### config.mk
export PLATFORM = asap7
export DESIGN_NAME = reduce_inject_queue_flat
export DESIGN_NICKNAME = d
export VERILOG_FILES = /design/src/rtl/reduce_inject_queue_pkg.sv /design/src/rtl/reduce_inject_queue_if.sv /design/src/rtl/reduce_inject_queue_fifo.sv /design/src/rtl/reduce_inject_queue.sv /design/src/flat_wrapper.sv
export SDC_FILE = /design/constraint.sdc
export NUM_CORES = 1
export LEC_CHECK = 0
export BUFFER_PORTS_ARGS = -buffer_cell BUFx2_ASAP7_75t_R
export CAP_MARGIN = 15
export CELL_PAD_IN_SITES_DETAIL_PLACEMENT = 0
export CELL_PAD_IN_SITES_GLOBAL_PLACEMENT = 1
export CORE_MARGIN = 1.5
export CORE_UTILIZATION = 51
export CORNER = WC
export CTS_CLUSTER_DIAMETER = 8
export CTS_CLUSTER_SIZE = 25
export DETAILED_ROUTE_END_ITERATION = 12
export PLACE_DENSITY = 0.9
export SLEW_MARGIN = 20
export SYNTH_ARGS = -nofsm -noshare
export SYNTH_HDL_FRONTEND = slang
export SYNTH_SLANG_ARGS = --single-unit
### constraint.sdc
# times in ps, capacitances in fF
create_clock -name clk -period 955 [get_ports clk]
set_input_delay 95.5 -clock clk [delete_from_list [all_inputs] [get_ports clk]]
set_output_delay 95.5 -clock clk [all_outputs]
set_load 1 [all_outputs]
### src/rtl/reduce_inject_queue_pkg.sv
// Flit field layout, route/state encodings and routing helper shared by the
// reduction inject queue.
package reduce_inject_queue_pkg;

    // Field offsets above the payload; a flit is PayloadWidth + HDR_WIDTH bits.
    localparam int unsigned HDR_WIDTH   = 50;
    localparam int unsigned DST_X_OFS   = 40;
    localparam int unsigned DST_Y_OFS   = 43;
    localparam int unsigned DST_Z_OFS   = 46;
    localparam int unsigned VALID_OFS   = 49;
    localparam int unsigned COORD_WIDTH = 3;

    typedef enum logic [1:0] {XPOS, YPOS, DROP} route_t;
    typedef enum logic [1:0] {S_IDLE, S_ISSUE, S_GAP} state_t;

    function automatic int unsigned flit_width(input int unsigned payload_width);
        return payload_width + HDR_WIDTH;
    endfunction

    // Dimension order: X first, then Y; anything already aligned in X and Y
    // (Z mismatch or local destination) cannot be injected from here.
    function automatic route_t route_of(input logic [COORD_WIDTH-1:0] dst_x,
                                        input logic [COORD_WIDTH-1:0] dst_y,
                                        input logic [COORD_WIDTH-1:0] cur_x,
                                        input logic [COORD_WIDTH-1:0] cur_y);
        if (dst_x != cur_x)
            return XPOS;
        else if (dst_y != cur_y)
            return YPOS;
        return DROP;
    endfunction

endpackage

### src/rtl/reduce_inject_queue_if.sv
// Upstream flit handshake plus router inject ports of the reduction inject queue.
interface reduce_inject_queue_if #(
    parameter int unsigned FlitWidth  = 82,
    parameter int unsigned ChildWidth = 3
);
    logic [FlitWidth-1:0]            in_flit;
    logic [ChildWidth-1:0]           in_children;
    logic                            in_valid;
    logic                            in_ready;
    logic                            xpos_stall;
    logic                            ypos_stall;
    logic [FlitWidth+ChildWidth-1:0] inject_xpos;
    logic [FlitWidth+ChildWidth-1:0] inject_ypos;

    modport master (
        output in_flit, in_children, in_valid, xpos_stall, ypos_stall,
        input  in_ready, inject_xpos, inject_ypos
    );

    modport slave (
        input  in_flit, in_children, in_valid, xpos_stall, ypos_stall,
        output in_ready, inject_xpos, inject_ypos
    );
endinterface

### src/rtl/reduce_inject_queue_fifo.sv
// Show-ahead FIFO with asynchronous active-low reset; rd_data is the head entry.
module reduce_inject_fifo #(
    parameter int unsigned Width = 85,
    parameter int unsigned Depth = 4
) (
    input  logic             clk,
    input  logic             rst,
    input  logic             wr_en,
    input  logic [Width-1:0] wr_data,
    input  logic             rd_en,
    output logic [Width-1:0] rd_data,
    output logic             full,
    output logic             empty
);
    localparam int unsigned AW = (Depth > 1) ? $clog2(Depth) : 1;
    localparam int unsigned CW = $clog2(Depth + 1);

    logic [Width-1:0] mem [Depth];
    logic [AW-1:0]    wr_ptr;
    logic [AW-1:0]    rd_ptr;
    logic [CW-1:0]    count;
    logic             do_wr;
    logic             do_rd;

    function automatic logic [AW-1:0] bump(input logic [AW-1:0] p);
        return (p == AW'(Depth - 1)) ? '0 : p + 1'b1;
    endfunction

    assign do_wr   = wr_en && !full;
    assign do_rd   = rd_en && !empty;
    assign full    = (count == CW'(Depth));
    assign empty   = (count == '0);
    assign rd_data = mem[rd_ptr];

    always_ff @(posedge clk or negedge rst) begin
        if (!rst) begin
            wr_ptr <= '0;
            rd_ptr <= '0;
            count  <= '0;
        end else begin
            if (do_wr)
                wr_ptr <= bump(wr_ptr);
            if (do_rd)
                rd_ptr <= bump(rd_ptr);
            if (do_wr && !do_rd)
                count <= count + 1'b1;
            else if (!do_wr && do_rd)
                count <= count - 1'b1;
        end
    end

    always_ff @(posedge clk) begin
        if (do_wr)
            mem[wr_ptr] <= wr_data;
    end

endmodule

### src/rtl/reduce_inject_queue.sv
// Buffers reduction results with their children field and paces them into the
// router xpos/ypos inject ports in dimension order.
module reduce_inject_queue
    import reduce_inject_queue_pkg::*;
#(
    parameter int unsigned cur_x        = 0,
    parameter int unsigned cur_y        = 0,
    parameter int unsigned cur_z        = 0,
    parameter int unsigned lg_numprocs  = 3,
    parameter int unsigned PayloadWidth = 32,
    parameter int unsigned QueueDepth   = 4,
    parameter int unsigned MinGap       = 2
) (
    input  logic                   clk,
    input  logic                   rst,
    reduce_inject_queue_if.slave   bus,
    output logic [15:0]            inj_count,
    output logic [7:0]             drop_count,
    output logic                   route_err
);
    localparam int unsigned FlitWidth      = flit_width(PayloadWidth);
    localparam int unsigned FlitChildWidth = FlitWidth + lg_numprocs;
    localparam int unsigned ValidBitPos    = PayloadWidth + VALID_OFS;
    localparam int unsigned GW             = $clog2(MinGap + 1);
    localparam bit          HAS_GAP        = (MinGap > 1);
    localparam logic [COORD_WIDTH-1:0] CX  = COORD_WIDTH'(cur_x);
    localparam logic [COORD_WIDTH-1:0] CY  = COORD_WIDTH'(cur_y);

    if (cur_x > 7 || cur_y > 7 || cur_z > 7 || QueueDepth < 2 || MinGap < 1) begin : g_bad_params
        $error("reduce_inject_queue: illegal parameter set");
    end

    logic                      full;
    logic                      empty;
    logic                      in_ready;
    logic                      wr_en;
    logic [FlitChildWidth-1:0] head;
    route_t                    route;
    state_t                    state;
    state_t                    next_state;
    logic                      pop;
    logic                      issue_x;
    logic                      issue_y;
    logic                      issue;
    logic                      drop;
    logic [GW-1:0]             gap_cnt;
    logic [FlitChildWidth-1:0] inject_x;
    logic [FlitChildWidth-1:0] inject_y;

    // Invalid flits are accepted but never stored, so they touch no counter.
    assign in_ready     = rst && !full;
    assign wr_en        = bus.in_valid && in_ready && bus.in_flit[ValidBitPos];
    assign bus.in_ready = in_ready;

    reduce_inject_fifo #(
        .Width (FlitChildWidth),
        .Depth (QueueDepth)
    ) u_fifo (
        .clk     (clk),
        .rst     (rst),
        .wr_en   (wr_en),
        .wr_data ({bus.in_children, bus.in_flit}),
        .rd_en   (pop),
        .rd_data (head),
        .full    (full),
        .empty   (empty)
    );

    assign route = route_of(head[PayloadWidth + DST_X_OFS +: COORD_WIDTH],
                            head[PayloadWidth + DST_Y_OFS +: COORD_WIDTH], CX, CY);
    assign issue = issue_x || issue_y;

    always_ff @(posedge clk or negedge rst) begin
        if (!rst)
            state <= S_IDLE;
        else
            state <= next_state;
    end

    // IDLE acts on a non-empty FIFO in the same cycle so an empty-queue
    // enqueue reaches the inject port after only the FIFO write and output register.
    always_comb begin
        next_state = state;
        unique case (state)
            S_IDLE, S_ISSUE: begin
                if (issue && HAS_GAP)
                    next_state = S_GAP;
                else
                    next_state = empty ? S_IDLE : S_ISSUE;
            end
            S_GAP: begin
                if (gap_cnt <= GW'(1))
                    next_state = empty ? S_IDLE : S_ISSUE;
            end
            default: next_state = S_IDLE;
        endcase
    end

    always_comb begin
        pop     = 1'b0;
        issue_x = 1'b0;
        issue_y = 1'b0;
        drop    = 1'b0;
        if (state != S_GAP && !empty) begin
            unique case (route)
                XPOS: begin
                    issue_x = !bus.xpos_stall;
                    pop     = !bus.xpos_stall;
                end
                YPOS: begin
                    issue_y = !bus.ypos_stall;
                    pop     = !bus.ypos_stall;
                end
                default: begin
                    drop = 1'b1;
                    pop  = 1'b1;
                end
            endcase
        end
    end

    always_ff @(posedge clk or negedge rst) begin
        if (!rst) begin
            gap_cnt <= '0;
        end else if (issue) begin
            gap_cnt <= GW'(MinGap - 1);
        end else if (state == S_GAP && gap_cnt != '0) begin
            gap_cnt <= gap_cnt - 1'b1;
        end
    end

    always_ff @(posedge clk or negedge rst) begin
        if (!rst) begin
            inject_x   <= '0;
            inject_y   <= '0;
            inj_count  <= '0;
            drop_count <= '0;
            route_err  <= 1'b0;
        end else begin
            inject_x <= issue_x ? head : '0;
            inject_y <= issue_y ? head : '0;
            if (issue)
                inj_count <= inj_count + 1'b1;
            if (drop && drop_count != '1)
                drop_count <= drop_count + 1'b1;
            if (drop)
                route_err <= 1'b1;
        end
    end

    assign bus.inject_xpos = inject_x;
    assign bus.inject_ypos = inject_y;

endmodule

### src/flat_wrapper.sv
// flat-port wrapper written by rule: the top's interface ports become plain ports
module reduce_inject_queue_flat import reduce_inject_queue_pkg::*;
#(
    parameter int unsigned cur_x        = 0,
    parameter int unsigned cur_y        = 0,
    parameter int unsigned cur_z        = 0,
    parameter int unsigned lg_numprocs  = 3,
    parameter int unsigned PayloadWidth = 32,
    parameter int unsigned QueueDepth   = 4,
    parameter int unsigned MinGap       = 2
)
  (clk, rst, inj_count, drop_count, route_err, bus_in_flit, bus_in_children, bus_in_valid, bus_xpos_stall, bus_ypos_stall, bus_in_ready, bus_inject_xpos, bus_inject_ypos);
  reduce_inject_queue_if #(.FlitWidth(((32) + 50)), .ChildWidth((3))) bus_i ();
  input  logic clk;
  input  logic rst;
  output logic [15:0] inj_count;
  output logic [7:0] drop_count;
  output logic route_err;
  input wire logic [$bits(bus_i.in_flit)-1:0] bus_in_flit;
  input wire logic [$bits(bus_i.in_children)-1:0] bus_in_children;
  input wire logic [$bits(bus_i.in_valid)-1:0] bus_in_valid;
  input wire logic [$bits(bus_i.xpos_stall)-1:0] bus_xpos_stall;
  input wire logic [$bits(bus_i.ypos_stall)-1:0] bus_ypos_stall;
  output wire logic [$bits(bus_i.in_ready)-1:0] bus_in_ready;
  output wire logic [$bits(bus_i.inject_xpos)-1:0] bus_inject_xpos;
  output wire logic [$bits(bus_i.inject_ypos)-1:0] bus_inject_ypos;
  assign bus_i.in_flit = bus_in_flit;
  assign bus_i.in_children = bus_in_children;
  assign bus_i.in_valid = bus_in_valid;
  assign bus_i.xpos_stall = bus_xpos_stall;
  assign bus_i.ypos_stall = bus_ypos_stall;
  assign bus_in_ready = bus_i.in_ready;
  assign bus_inject_xpos = bus_i.inject_xpos;
  assign bus_inject_ypos = bus_i.inject_ypos;
  reduce_inject_queue #(.cur_x(cur_x), .cur_y(cur_y), .cur_z(cur_z), .lg_numprocs(lg_numprocs), .PayloadWidth(PayloadWidth), .QueueDepth(QueueDepth), .MinGap(MinGap)) u_core (.clk(clk), .rst(rst), .bus(bus_i), .inj_count(inj_count), .drop_count(drop_count), .route_err(route_err));
endmodule
# --- Word-level counts from Yosys, hierarchy flattened ---
# Memory sizes are Yosys's and may differ from the RTL's.
# Cells that the tools add are included.
op_classes:
  addsub: 7
  multipliers: 0
  div_mod_pow: 0
  order_cmp: 1
  eq_ne: 9
  n_shift: 0
  muxes: 27
  bitwise: 0
  n_reduce_logical: 27
op_table:
  columns: ["operator", "n"]
  rows:
  - ["$mux 85", 2]
  - ["$mux 2", 9]
  - ["$add 16x1->16 const B", 1]
  - ["$mux 1", 12]
  - ["$logic_and 1x1->1", 10]
  - ["$add 8x1->8 const B", 1]
  - ["$ne 8x8->1 const B", 1]
  - ["$eq 2x2->1 const B", 3]
  - ["$logic_not 1->1", 6]
  - ["$mux 3", 2]
  - ["$reduce_bool 2->1", 3]
  - ["$reduce_bool 3->1", 2]
  - ["$add 2x1->2 const B", 2]
  - ["$eq 2x1->1 const B", 2]
  - ["$logic_not 2->1", 2]
  - ["$pmux 2 s2", 1]
  - ["$reduce_or 2->1", 2]
  - ["$add 3x1->3 const B", 1]
  - ["$eq 3x3->1 const B", 1]
  - ["$logic_not 3->1", 1]
  - ["$sub 3x1->3 const B", 1]
  - ["$le 2x1->1 const B", 1]
  - ["$ne 2x1->1 const B", 1]
  - ["$ne 2x2->1 const B", 1]
  - ["3 further kinds", 3]
word_totals:
  reg_bits: 206
  latchBits: 0
  ram_bits: 340
  mem_bits_ro: 0
  in_bits: 90
  out_inout_bits: 196
  wordCells: 82
  memories: 1
mem_list:
  columns: ["name", "depth", "word_bits", "rd", "rd_clocked_by_memory_dff", "wr", "line_no", "rtl"]
  rows:
  - ["u_core.u_fifo.mem", 4, 85, 1, 0, 1, "reduce_inject_queue_fifo.sv:18", "logic [Width-1:0] mem [Depth];"]

# --- Longest topological paths before layout ---
# Gate-level depths: netlist (run 1).
# An unclocked memory read counts as a cell.
depth:
  ltp_word: 12
  depth_mapped: 11
  mapped_depth_nobuf: 7

# --- Modules after synthesis ---
# Synthesis (run 1) repeated with hierarchy kept, for this count alone.
hier_totals:
  cells_unflattened: 2480
  area_unflattened_um2: 338.752
modules_own_cells:
  columns: ["mod", "instances", "cells_per_inst", "area_per_inst_um2", "seq_area_each_um2"]
  rows:
  - ["reduce_inject_fifo", 1, 1807, 228.527, 101.798]
  - ["reduce_inject_queue", 1, 673, 110.225, 74.300]

# --- Worst setup path after synthesis (run 1) ---
# Ideal clock, no wire load.
synth_timing:
  kind: "register to register"
  from: "reg u_core.u_fifo.rd_ptr[1]"
  to: "reg u_core.drop_count[4]"
  setup_time_ps: 37.4
  arrival_ps: 498.6
  required_time_ps: 917.6
  slack_ps: 419.0
  path_stages_with_launch: 10
  n_path_buf: 2
  synth_period_minus_slack_ps: 536.0
  cell_sequence: "DFFASRHQNx1 > INVx2 > BUFx3 > AO211x2 > AND4x2 > NAND3x2 > OR3x1 > BUFx6f > OR5x1 > XNOR2x1"
synth_between:
  elab_chain_cells: 10
  word_cells_on_any_way: 13
  classes_between: "eq/ne: 1; mux: 6; reduce/logical: 5; memory: 1"
synth_lines:
  columns: ["item", "line_no", "rtl"]
  rows:
  - ["from (decl)", "reduce_inject_queue_fifo.sv:20", "logic [AW-1:0] rd_ptr;"]
  - ["from (signal assigned)", "reduce_inject_queue_fifo.sv:44", "rd_ptr <= bump(rd_ptr);"]
  - ["$mem_v2 4x85 *", null, null]
  - ["$reduce_bool 3->1", "reduce_inject_queue_pkg.sv:28", "else if (dst_y != cur_y)"]
  - ["$mux 1", "reduce_inject_queue_pkg.sv:28", null]
  - ["$mux 1", "reduce_inject_queue_pkg.sv:26", "if (dst_x != cur_x)"]
  - ["$mux 2 *", "reduce_inject_queue_pkg.sv:30", "return DROP;"]
  - ["$eq 2x1->1 / $logic_not 2->1 (equally long branches)", "reduce_inject_queue.sv:105", "unique case (route)"]
  - ["$reduce_or 2->1 (no source line) *", null, null]
  - ["$mux 1 *", "reduce_inject_queue.sv:105", null]
  - ["$mux 1 *", "reduce_inject_queue.sv:104", "if (state != S_GAP && !empty) begin"]
  - ["$logic_and 1x1->1 *", "reduce_inject_queue.sv:144", "if (drop && drop_count != '1)"]
  - ["to (signal assigned)", "reduce_inject_queue.sv:145", "drop_count <= drop_count + 1'b1;"]
  - ["to (decl)", "reduce_inject_queue.sv:18", "output logic [7:0] drop_count,"]
# Every way passes the cells marked *; elsewhere a longest branch is shown, timed or not.
# A chain may end at the register's enable or synchronous reset.

# --- Worst setup path after layout (run 1) ---
layout_timing:
  from: "reg u_core.u_fifo.rd_ptr[0]"
  to: "reg u_core.inject_x[32], in the netlist u_core.bus.inject_xpos[32]"
layout_between:
  elab_chain_cells: 9
  word_cells_on_any_way: 11
  classes_between: "mux: 7; reduce/logical: 3; memory: 1"
layout_lines:
  columns: ["item", "line_no", "rtl"]
  rows:
  - ["$mem_v2 4x85 *", null, null]
  - ["$reduce_bool 3->1", "reduce_inject_queue_pkg.sv:28", null]
  - ["$mux 1", "reduce_inject_queue_pkg.sv:28", null]
  - ["$mux 1", "reduce_inject_queue_pkg.sv:26", null]
  - ["$mux 2", "reduce_inject_queue_pkg.sv:30", null]
  - ["$logic_not 2->1", "reduce_inject_queue.sv:105", null]
  - ["$mux 1", "reduce_inject_queue.sv:105", null]
  - ["$mux 1", "reduce_inject_queue.sv:104", null]
  - ["$mux 85 *", "reduce_inject_queue.sv:140", "inject_x <= issue_x ? head : '0;"]
  - ["to (signal assigned)", "reduce_inject_queue.sv:140", null]
  - ["to (decl)", "reduce_inject_queue.sv:47", "logic [FlitChildWidth-1:0] inject_x;"]
# Marked as above.

==> qor.csv, run 1 <==
metric,value,unit
initial DRC count,486,
initial core utilization,51.8,%
CP bufs+invs,4,
die width,28.5,µm
Mean Syn Cell Area,0.136,µm²
Hold Path Depth,3,
drt drc,0,
Final setup viols,0,
final cycle utilization of the critical path,74.5,%
Worst-Skew Late Latency,154,ps
ys async rst share,37.4,%
Pre-Repair DR Iteration Count,4,
CTS tree,built,
Area Growth Syn to Fin,15.8,%
Leakage Power,4280,nW
vias in the first global route,20000,
Yosys reg bits,543,
share of post-route cells with drive strength above 1,32.3,%
# IOs,286,
remaining global-route overflow,0,
Peak VDD IR,2.27,mV
vias,21000,
worst-margin pin slew,318,ps
final net count,3031,
max-cap violations,0,
pwr/cell area,6370,nW/µm²
CP max FO,64,
"Slew Viols, Final",0,
htree depth,1,
CP Class,register to register,
Critical Path Slowest Stage Cell,DFFASRHQNx1,
CP arrival,841,ps
crit start category,register,
hpwl dp,4370,µm
Hold Path Class,input port to register,
worst-case clock buffer depth,3,
# fillers,3270,
Die H,28.5,µm
first-pass GRT wire length,10200,µm
"Data required, critical path",1084,ps
Synth Cell Area,331,µm²
Inserted Clock Buffers,31,
final worst slack,243,ps
Diodes inserted,0,
Worst Hold End,u_core.u_fifo.mem[1][74],
# rows,93,
post-layout min period,712,ps
pre-CTS WS,276,ps
worst relative slew slack,0.515,%
die area,810,µm²
HP Start,bus_in_flit[74],
critical-path cell list,BUFx5 > BUFx6f > BUFx16f > BUFx24 > NAND2x1 > OA211x2 > AO21x1 > AND2x2,
Worst Reg-to-Reg Cells,8,
Synth Flop Type,DFFHQNx1,
drt wl/cell,2.03,µm
Final Hold Vio Count,0,
Crit path largest cell delay,180,ps
RSZ-0062 raised after global routing,no,
Reg2Reg Setup Slack,243,ps
reg2reg start,u_core.u_fifo.rd_ptr[0],
Core ar.,639,µm²
crit path from,u_core.u_fifo.rd_ptr[0],
"CTS clk-pin slew, worst paths",29,ps
Routed Antenna Nets,0,
clock skew,22.2,ps
critical path's top delay family,buffers and inverters,
PortBufs,282,
gpl congestion,0.538,
hold_buf cts,90,
Avg Vias per Cell,6.56,
post-synthesis instance total,2440,
Setup crit end kind,register,
clock sink count,543,
synth unique cells,35,
pin count of the biggest net entering global routing,95,
fmax,1400,MHz
root buf cell,BUFx8,
TNS Setup,0,ps
sequential share of the synthesized area,53.2,%
final wirelength,6480,µm
Tot GR Track Use,9.49,%
# Post-CTS Setup Buffers,0,
RR Endpoint,u_core.bus.inject_xpos[32],
Yosys Warn Count,1,
status,"complete, no violations",
## cell usage after synthesis, drive strengths merged (2+ instances only)
cell         n  area, µm²
OAI21        8      0.933
BUF        153       11.5
OR2          8      0.700
DFFHQN     340       99.1
AO22         2      0.262
OA211       87       10.1
AND4         6      0.627
NAND3        4      0.773
NAND2       96       8.40
AND2       340       29.7
INV        367       16.1
OA21        11       1.12
OR4          3      0.306
XNOR2       30       4.84
AOI21        3      0.350
AND3        12       1.05
NOR2       259       22.7
DFFASRHQN  203       77.0
AO211        4      0.933
OR5          2      0.233
AO21       490       42.9
OR3          7      0.612
## state kept, by name (all words and copies together), names as in the netlist
signal                  cells
u_core.bus.inject_ypos     82
u_core.gap_cnt              2
u_core.state                2
u_core.u_fifo.wr_ptr        2
u_core.inj_count           16
u_core.u_fifo.rd_ptr        2
u_core.bus.inject_xpos     85
u_core.u_fifo.mem         340
u_core.route_err            1
u_core.u_fifo.count         3
u_core.drop_count           8
## power by group
group / switching, mW / total (mW) / internal, mW
registers: 0.126 / 1.03 / 0.900
clock network: 0.196 / 0.394 / 0.198
logic: 0.460 / 1.02 / 0.559
total: 0.781 / 2.44 / 1.66
## layout make-up
cell class	count	area (µm²)	area share [%]
well taps	233	6.79	1.77
clock buffers	39	10.7	2.79
tie cells	206	9.01	2.35
clock inverters	18	3.75	0.978
flip-flops and latches	543	176	46.0
multi-input cells	1375	127	33.1
inverters	367	16.1	4.20
repair buffers	417	33.7	8.80
## cells in the final DEF (no fill, tap or decap), types with 6 or more instances in the layout
cell type | synthesis | final
INVx1 | 365 | 365
AND3x1 | 12 | 12
NOR2x1 | 258 | 258
BUFx5 | 0 | 8
XNOR2x2 | 28 | 28
BUFx3 | 14 | 9
OR2x2 | 8 | 8
TIEHIx1 | 1 | 203
NAND2x1 | 96 | 96
OA211x2 | 87 | 87
OAI21x1 | 8 | 8
OR3x1 | 7 | 7
BUFx16f | 0 | 33
OA21x2 | 11 | 11
AND2x2 | 340 | 340
AO21x1 | 490 | 490
DFFHQNx1 | 340 | 340
BUFx6f | 2 | 6
BUFx2 | 137 | 385
DFFASRHQNx1 | 203 | 203
## routing by layer
metal	vias to the layer above	GRT usage [%]	wire (µm)
M3	993	20.5	3270
M1	8363	-	-
M4	225	1.98	550
M5	0	2.03	252
M2	11400	21.6	2400
M7	-	0	0
M6	0	0	0
## stage by stage
step	instances	cell area, µm²	hold slack [ps]	power (mW)	utilization [%]
2_1_floorplan	2644	340	67.3	1.87	-
3_3_place_gp	3038	359	74.2	2.02	56.2
3_5_place_dp	3041	359	74.4	2.04	56.2
4_1_cts	3188	380	0.734	2.43	59.5
5_1_grt	3198	383	1.24	2.53	60.0
6_report	3198	383	7.13	2.44	60.0
## worst max-delay path by stage
stage	to	slack, ps	cells after the start
after CTS	u_core.bus.inject_ypos[44]	258	6
after global placement	u_core.bus.inject_xpos[57]	244	6
after global routing	u_core.bus.inject_xpos[32]	229	8
after floorplan	u_core.drop_count[4]	419	9
final	u_core.bus.inject_xpos[32]	243	8
after detailed placement	u_core.inj_count[13]	276	7
## worst min-delay path, stage by stage
cell and delay (ps):
BUFx2 24, BUFx2 32, AO21x1 32
## cells by family after synthesis
| kind of cell | after synthesis | synth area share [%] |
|---|---|---|
| AO/OA/AOI/OAI | 606 | 17.2 |
| XOR/XNOR | 30 | 1.46 |
| other | 2 | 0.0264 |
| flip-flops | 543 | 53.2 |
| buffers and inverters | 520 | 8.34 |
| AND/OR/NAND/NOR | 739 | 19.8 |
(Power assumes the default switching activity.)
==> run 2, diff against run 1 <==
--- a/config.mk
+++ b/config.mk
@@ -10,12 +10,12 @@
 export CELL_PAD_IN_SITES_DETAIL_PLACEMENT = 0
 export CELL_PAD_IN_SITES_GLOBAL_PLACEMENT = 1
 export CORE_MARGIN = 1.5
-export CORE_UTILIZATION = 51
+export CORE_UTILIZATION = 47
 export CORNER = WC
 export CTS_CLUSTER_DIAMETER = 8
 export CTS_CLUSTER_SIZE = 25
 export DETAILED_ROUTE_END_ITERATION = 12
-export PLACE_DENSITY = 0.9
+export PLACE_DENSITY = 0.84
 export SLEW_MARGIN = 20
 export SYNTH_ARGS = -nofsm -noshare
 export SYNTH_HDL_FRONTEND = slang
==> constraint.sdc (replaced) <==
# times in ps, capacitances in fF
create_clock -name clk -period 721 [get_ports clk]
set_input_delay 72.1 -clock clk [delete_from_list [all_inputs] [get_ports clk]]
set_output_delay 72.1 -clock clk [all_outputs]
set_load 1 [all_outputs]
==> qor.csv, run 2 (synthesis gave the netlist of run 1 again) <==
metric,value,unit
status,"complete, no violations",
DR WL M4,481,µm
Final Util,55.9,%
RR Endpoint,u_core.drop_count[4],
# fillers,3490,
Hold Path Depth,3,
Worst Reg-to-Reg Cells,8,
crit path from,u_core.u_fifo.rd_ptr[0],
Core ar.,694,µm²
final cycle utilization of the critical path,93.8,%
"Data required, critical path",817,ps
dpl cell area,360,µm²
CP max FO,13,
hpwl dp,4430,µm
Final setup viols,0,
# IOs,286,
clock sink count,543,
Die H,29.5,µm
"commonest cells after routing, fill and taps aside","490 x AO21x1, 429 x BUFx2, 365 x INVx1",
gpl congestion,0.549,
htree depth,2,
wire length on M2,2580,µm
Sw Share,32.0,%
post-route cell area,388,µm²
Worst-Skew Late Latency,132,ps
crit start category,register,
first-pass GRT wire length,10400,µm
Diodes inserted,0,
Avg Vias per Cell,6.54,
Flop pwr share,41.5,%
worst-margin pin slew,244,ps
Inserted Clock Buffers,35,
CP arrival,772,ps
drt drc,0,
fmax,1480,MHz
Routed Antenna Nets,0,
power share of the combinational group,41.0,%
drt wl/cell,2.06,µm
pwr/cell area,8440,nW/µm²
pre-CTS WS,56.1,ps
Peak VDD IR,3.46,mV
die width,29.5,µm
Leakage Power,4320,nW
worst relative slew slack,23.9,%
RSZ-0062 raised after global routing,no,
clock skew,13.0,ps
initial DRC count,451,
# rows,97,
reg2reg start,u_core.u_fifo.rd_ptr[0],
internal cell power,2.23,mW
final worst slack,44.7,ps
most flop-heavy register,u_core.u_fifo.mem,
Clk pwr share,17.5,%
root buf cell,BUFx8,
Reg2Reg Setup Slack,45,ps
remaining global-route overflow,0,
vias in the first global route,20100,
TNS Setup,0,ps
worst-case clock buffer depth,3,
CP Class,register to register,
DR WL M3,3410,µm
share of post-route cells with drive strength above 1,33.3,%
Setup crit end kind,register,
sw power,1.05,mW
"CTS clk-pin slew, worst paths",23,ps
max FFs per register,340,
"most common cell after layout, fill and taps aside",AO21x1,
final wirelength,6720,µm
initial core utilization,47.6,%
PortBufs,282,
Hold Path Class,input port to register,
HP Start,bus_in_flit[20],
Final Hold Vio Count,0,
post-layout min period,676,ps
final hold slack,7.16,ps
max-cap violations,0,
vias,21300,
die area,872,µm²
Tot GR Track Use,9.11,%
CTS tree,built,
final net count,3076,
"Slew Viols, Final",0,
pin count of the biggest net entering global routing,91,
Worst Hold End,u_core.u_fifo.mem[1][20],
Pre-Repair DR Iteration Count,4,
Area Growth Syn to Fin,17.4,%
-- run 2: changes by cell type in the layout (fill, tap and decap cells not counted), moves of 3 or more --
cell,previous run,this run
BUFx6f,6,13
INVx6,4,0
BUFx2,385,429
BUFx5,8,5
INVx3,5,2
-- run 2: layout make-up --
class / instances / area (µm²) / area share [%]
clock inverter: 17 / 4.67 / 1.20
tap: 243 / 7.09 / 1.83
clock buffer: 45 / 12.5 / 3.22
tie: 206 / 9.01 / 2.32
multi-input combinational: 1375 / 127 / 32.7
timing repair buffer: 458 / 35.7 / 9.20
sequential: 543 / 176 / 45.4
inverter: 367 / 16.1 / 4.15
-- run 2: critical path, stage by stage, from the launching register on --
cell and delay [ps]:
DFFASRHQNx1 156, BUFx2 90, NAND2x1 20, OA211x2 58, OR4x1 75, OR2x2 46
OR3x1 80, OR5x1 90, XNOR2x1 23
-- run 2: worst max path at each step --
stage,end,slack (ps),depth (start not counted)
detailed placement,u_core.drop_count[4],56,8
finish,u_core.drop_count[4],45,8
global route,u_core.drop_count[4],28,8
floorplan,u_core.drop_count[4],185,9
global placement,u_core.drop_count[4],62,8
CTS,u_core.drop_count[4],47,8
-- run 2: what timing repair did --
| item | 4_1_cts | 5_1_grt |
|---|---|---|
| setup buffers | 0 | 0 |
| hold buffers | 111 | 24 |
| hold endpoints to repair | 338 | 33 |
-- run 2: per-stage QoR --
step / total power [mW] / cells
detailed placement: 2.70 / 3053
global route: 3.40 / 3254
finish: 3.28 / 3254
floorplan: 2.47 / 2644
CTS: 3.28 / 3226
global placement: 2.68 / 3053
-- run 2: metal layers --
layer,vias to the layer above,track usage [%],part of all wire (%)
M1,8455,-,-
M2,11600,20.7,38
M3,979,19.6,51
M4,232,1.86,7.2
M5,0,2.13,3.7
M6,0,0,0
M7,-,0,0
-- run 2: power groups by stage --
stage	sequential [mW]	clock, mW	combinational (mW)
2_1_floorplan	1.36	0	1.11
3_3_place_gp	1.38	0	1.30
3_5_place_dp	1.38	0	1.32
4_1_cts	1.36	0.579	1.34
5_1_grt	1.38	0.601	1.42
6_report	1.36	0.573	1.34
==> run 3, diff against run 2 <==
--- a/config.mk
+++ b/config.mk
@@ -5,6 +5,7 @@
 export SDC_FILE = /design/constraint.sdc
 export NUM_CORES = 1
 export LEC_CHECK = 0
+export ABC_AREA = 1
 export BUFFER_PORTS_ARGS = -buffer_cell BUFx2_ASAP7_75t_R
 export CAP_MARGIN = 15
 export CELL_PAD_IN_SITES_DETAIL_PLACEMENT = 0
==> qor.csv, run 3 <==
metric,value,unit
fin cells,3192,
M2 Use GR,20.1,%
max FFs per register,340,
final cycle utilization of the critical path,92.4,%
final wirelength,6520,µm
initial core utilization,47.4,%
die width,29.4,µm
Power Total,3.24,mW
Worst-Skew Late Latency,148,ps
pwr/cell area,8430,nW/µm²
Mean Syn Cell Area,0.140,µm²
# fillers,3549,
Tot GR Track Use,8.89,%
worst relative slew slack,27.2,%
M4 Usage GRT,1.95,%
TNS Setup,0,ps
Final Util,55.6,%
htree depth,1,
CP Class,register to register,
reg2reg start,u_core.u_fifo.rd_ptr[0],
initial DRC count,543,
CTS tree,built,
M3 Track Usage GR,19.1,%
vias,20900,
# IOs,286,
PortBufs,282,
Core ar.,690,µm²
crit path from,u_core.u_fifo.rd_ptr[0],
hpwl dp,4430,µm
post-synthesis instance total,2336,
Avg Vias per Cell,6.54,
die area,864,µm²
Setup crit end kind,register,
"Data required, critical path",834,ps
sequential share of the synthesized area,53.8,%
most flop-heavy register,u_core.u_fifo.mem,
share of post-route cells with drive strength above 1,23.6,%
drt drc,0,
Cells after DPL,2958,
Worst Reg-to-Reg Cells,11,
vias in the first global route,19900,
pin count of the biggest net entering global routing,90,
ys async rst share,37.4,%
final worst slack,54.8,ps
Area Growth Syn to Fin,17.3,%
Yosys reg bits,543,
fmax,1500,MHz
crit start category,register,
Yosys Warn Count,1,
RR Endpoint,u_core.inj_count[6],
most frequent cells after synthesis,"663 x AO21x1, 544 x NOR2x1, 340 x DFFHQNx1, 214 x INVx1, 203 x DFFASRHQNx1",
"Slew Viols, Final",0,
remaining global-route overflow,0,
"most common cell after layout, fill and taps aside",AO21x1,
clock skew,17.2,ps
max-cap violations,0,
gr busiest metal,M2,
Synth Flop Type,DFFHQNx1,
CP arrival,779,ps
# rows,97,
post-synth top area share,30.3,%
Routed Antenna Nets,0,
final hold slack,9.01,ps
worst-case clock buffer depth,3,
"CTS clk-pin slew, worst paths",26,ps
CP max FO,59,
gpl congestion,0.551,
pre-CTS WS,56.0,ps
Final Hold Vio Count,0,
post-layout min period,666,ps
RSZ-0062 raised after global routing,no,
Leakage Power,4000,nW
Area contributors post-synth,"DFFHQNx1 30%, DFFASRHQNx1 24%, AO21x1 18%",
Hold Path Class,input port to async pin,
Synth area leader,DFFHQNx1,
root buf cell,BUFx8,
clock sink count,543,
Synth Cell Area,327,µm²
drt wl/cell,2.04,µm
Peak VDD IR,4.42,mV
Reg2Reg Setup Slack,55,ps
Final setup viols,0,
Die H,29.4,µm
Diodes inserted,0,
dpl cell area,356,µm²
first-pass GRT wire length,10200,µm
synth unique cells,35,
most common cell in the netlist,AO21x1,
Inserted Clock Buffers,31,
Pre-Repair DR Iteration Count,4,
post-route cell area,384,µm²
status,"complete, no violations",
final net count,3016,
"commonest cells after routing, fill and taps aside","663 x AO21x1, 544 x NOR2x1, 476 x BUFx2",
worst-margin pin slew,233,ps
## run 3: changes by cell type after synthesis, sizes merged, moves of 30 or more
cell,change
NOR2,+291
AND2,-250
AO21,+173
INV,-146
OA211,-86
NAND2,-81
XNOR2,-30
## run 3: power by group
part	switching [mW]	leakage [nW]	internal, mW	total [mW]
registers	0.183	1460	1.17	1.35
logic	0.652	2260	0.705	1.36
clock network	0.259	277	0.269	0.528
total	1.09	4000	2.14	3.24
## run 3: logic make-up (layout without fill, tap and decap cells)
kind of cell	count (synthesis)	count (layout)	share of synthesized area, %
simple gates	687	687	18.6
other cells	2	206	0.0267
xor+xnor	21	21	1.03
flops	543	543	53.8
compound gates	707	707	19.3
buf+inv	376	785	7.17
## run 3: layout make-up
| cell class | count | area, µm² | share of cell area (%) |
|---|---|---|---|
| flip-flops and latches | 543 | 176 | 45.9 |
| multi-input cells | 1415 | 128 | 33.3 |
| clock buffers | 38 | 10.9 | 2.85 |
| inverters | 221 | 9.94 | 2.59 |
| tie cells | 206 | 9.01 | 2.35 |
| well taps | 243 | 7.09 | 1.85 |
| clock inverters | 18 | 3.85 | 1.00 |
| repair buffers | 508 | 39.3 | 10.2 |
## run 3: worst max-delay path, stage by stage, from the launching register on
cell and delay, ps:
DFFASRHQNx1 119, BUFx5 110, OAI21x1 37, AOI21x1 35, NOR2x2 33, INVx1 30, AOI21x1 27, AOI21x1 79
NOR2x2 53, NAND2x2 29, NOR2x1 21, XOR2x2 52
## run 3: worst max-delay path by stage
| stage | to | slack, ps | depth (start not counted) |
|---|---|---|---|
| global placement | u_core.inj_count[6] | 59 | 11 |
| global route | u_core.inj_count[6] | 22 | 11 |
| CTS | u_core.inj_count[6] | 49 | 11 |
| floorplan | u_core.inj_count[6] | 178 | 12 |
| detailed placement | u_core.inj_count[6] | 56 | 11 |
| finish | u_core.inj_count[6] | 55 | 11 |
## run 3: per-layer routing
metal	share of wire (%)	routed length, µm
M2	38	2480
M3	50	3290
M4	7.9	515
M5	3.6	237
M6	0	0
M7	0	0
## run 3: timing repair
action                    4_1_cts  5_1_grt
setup buffers                   0        0
hold endpoints to repair      357        3
gates resized for setup         0        0
hold buffers                  174        1
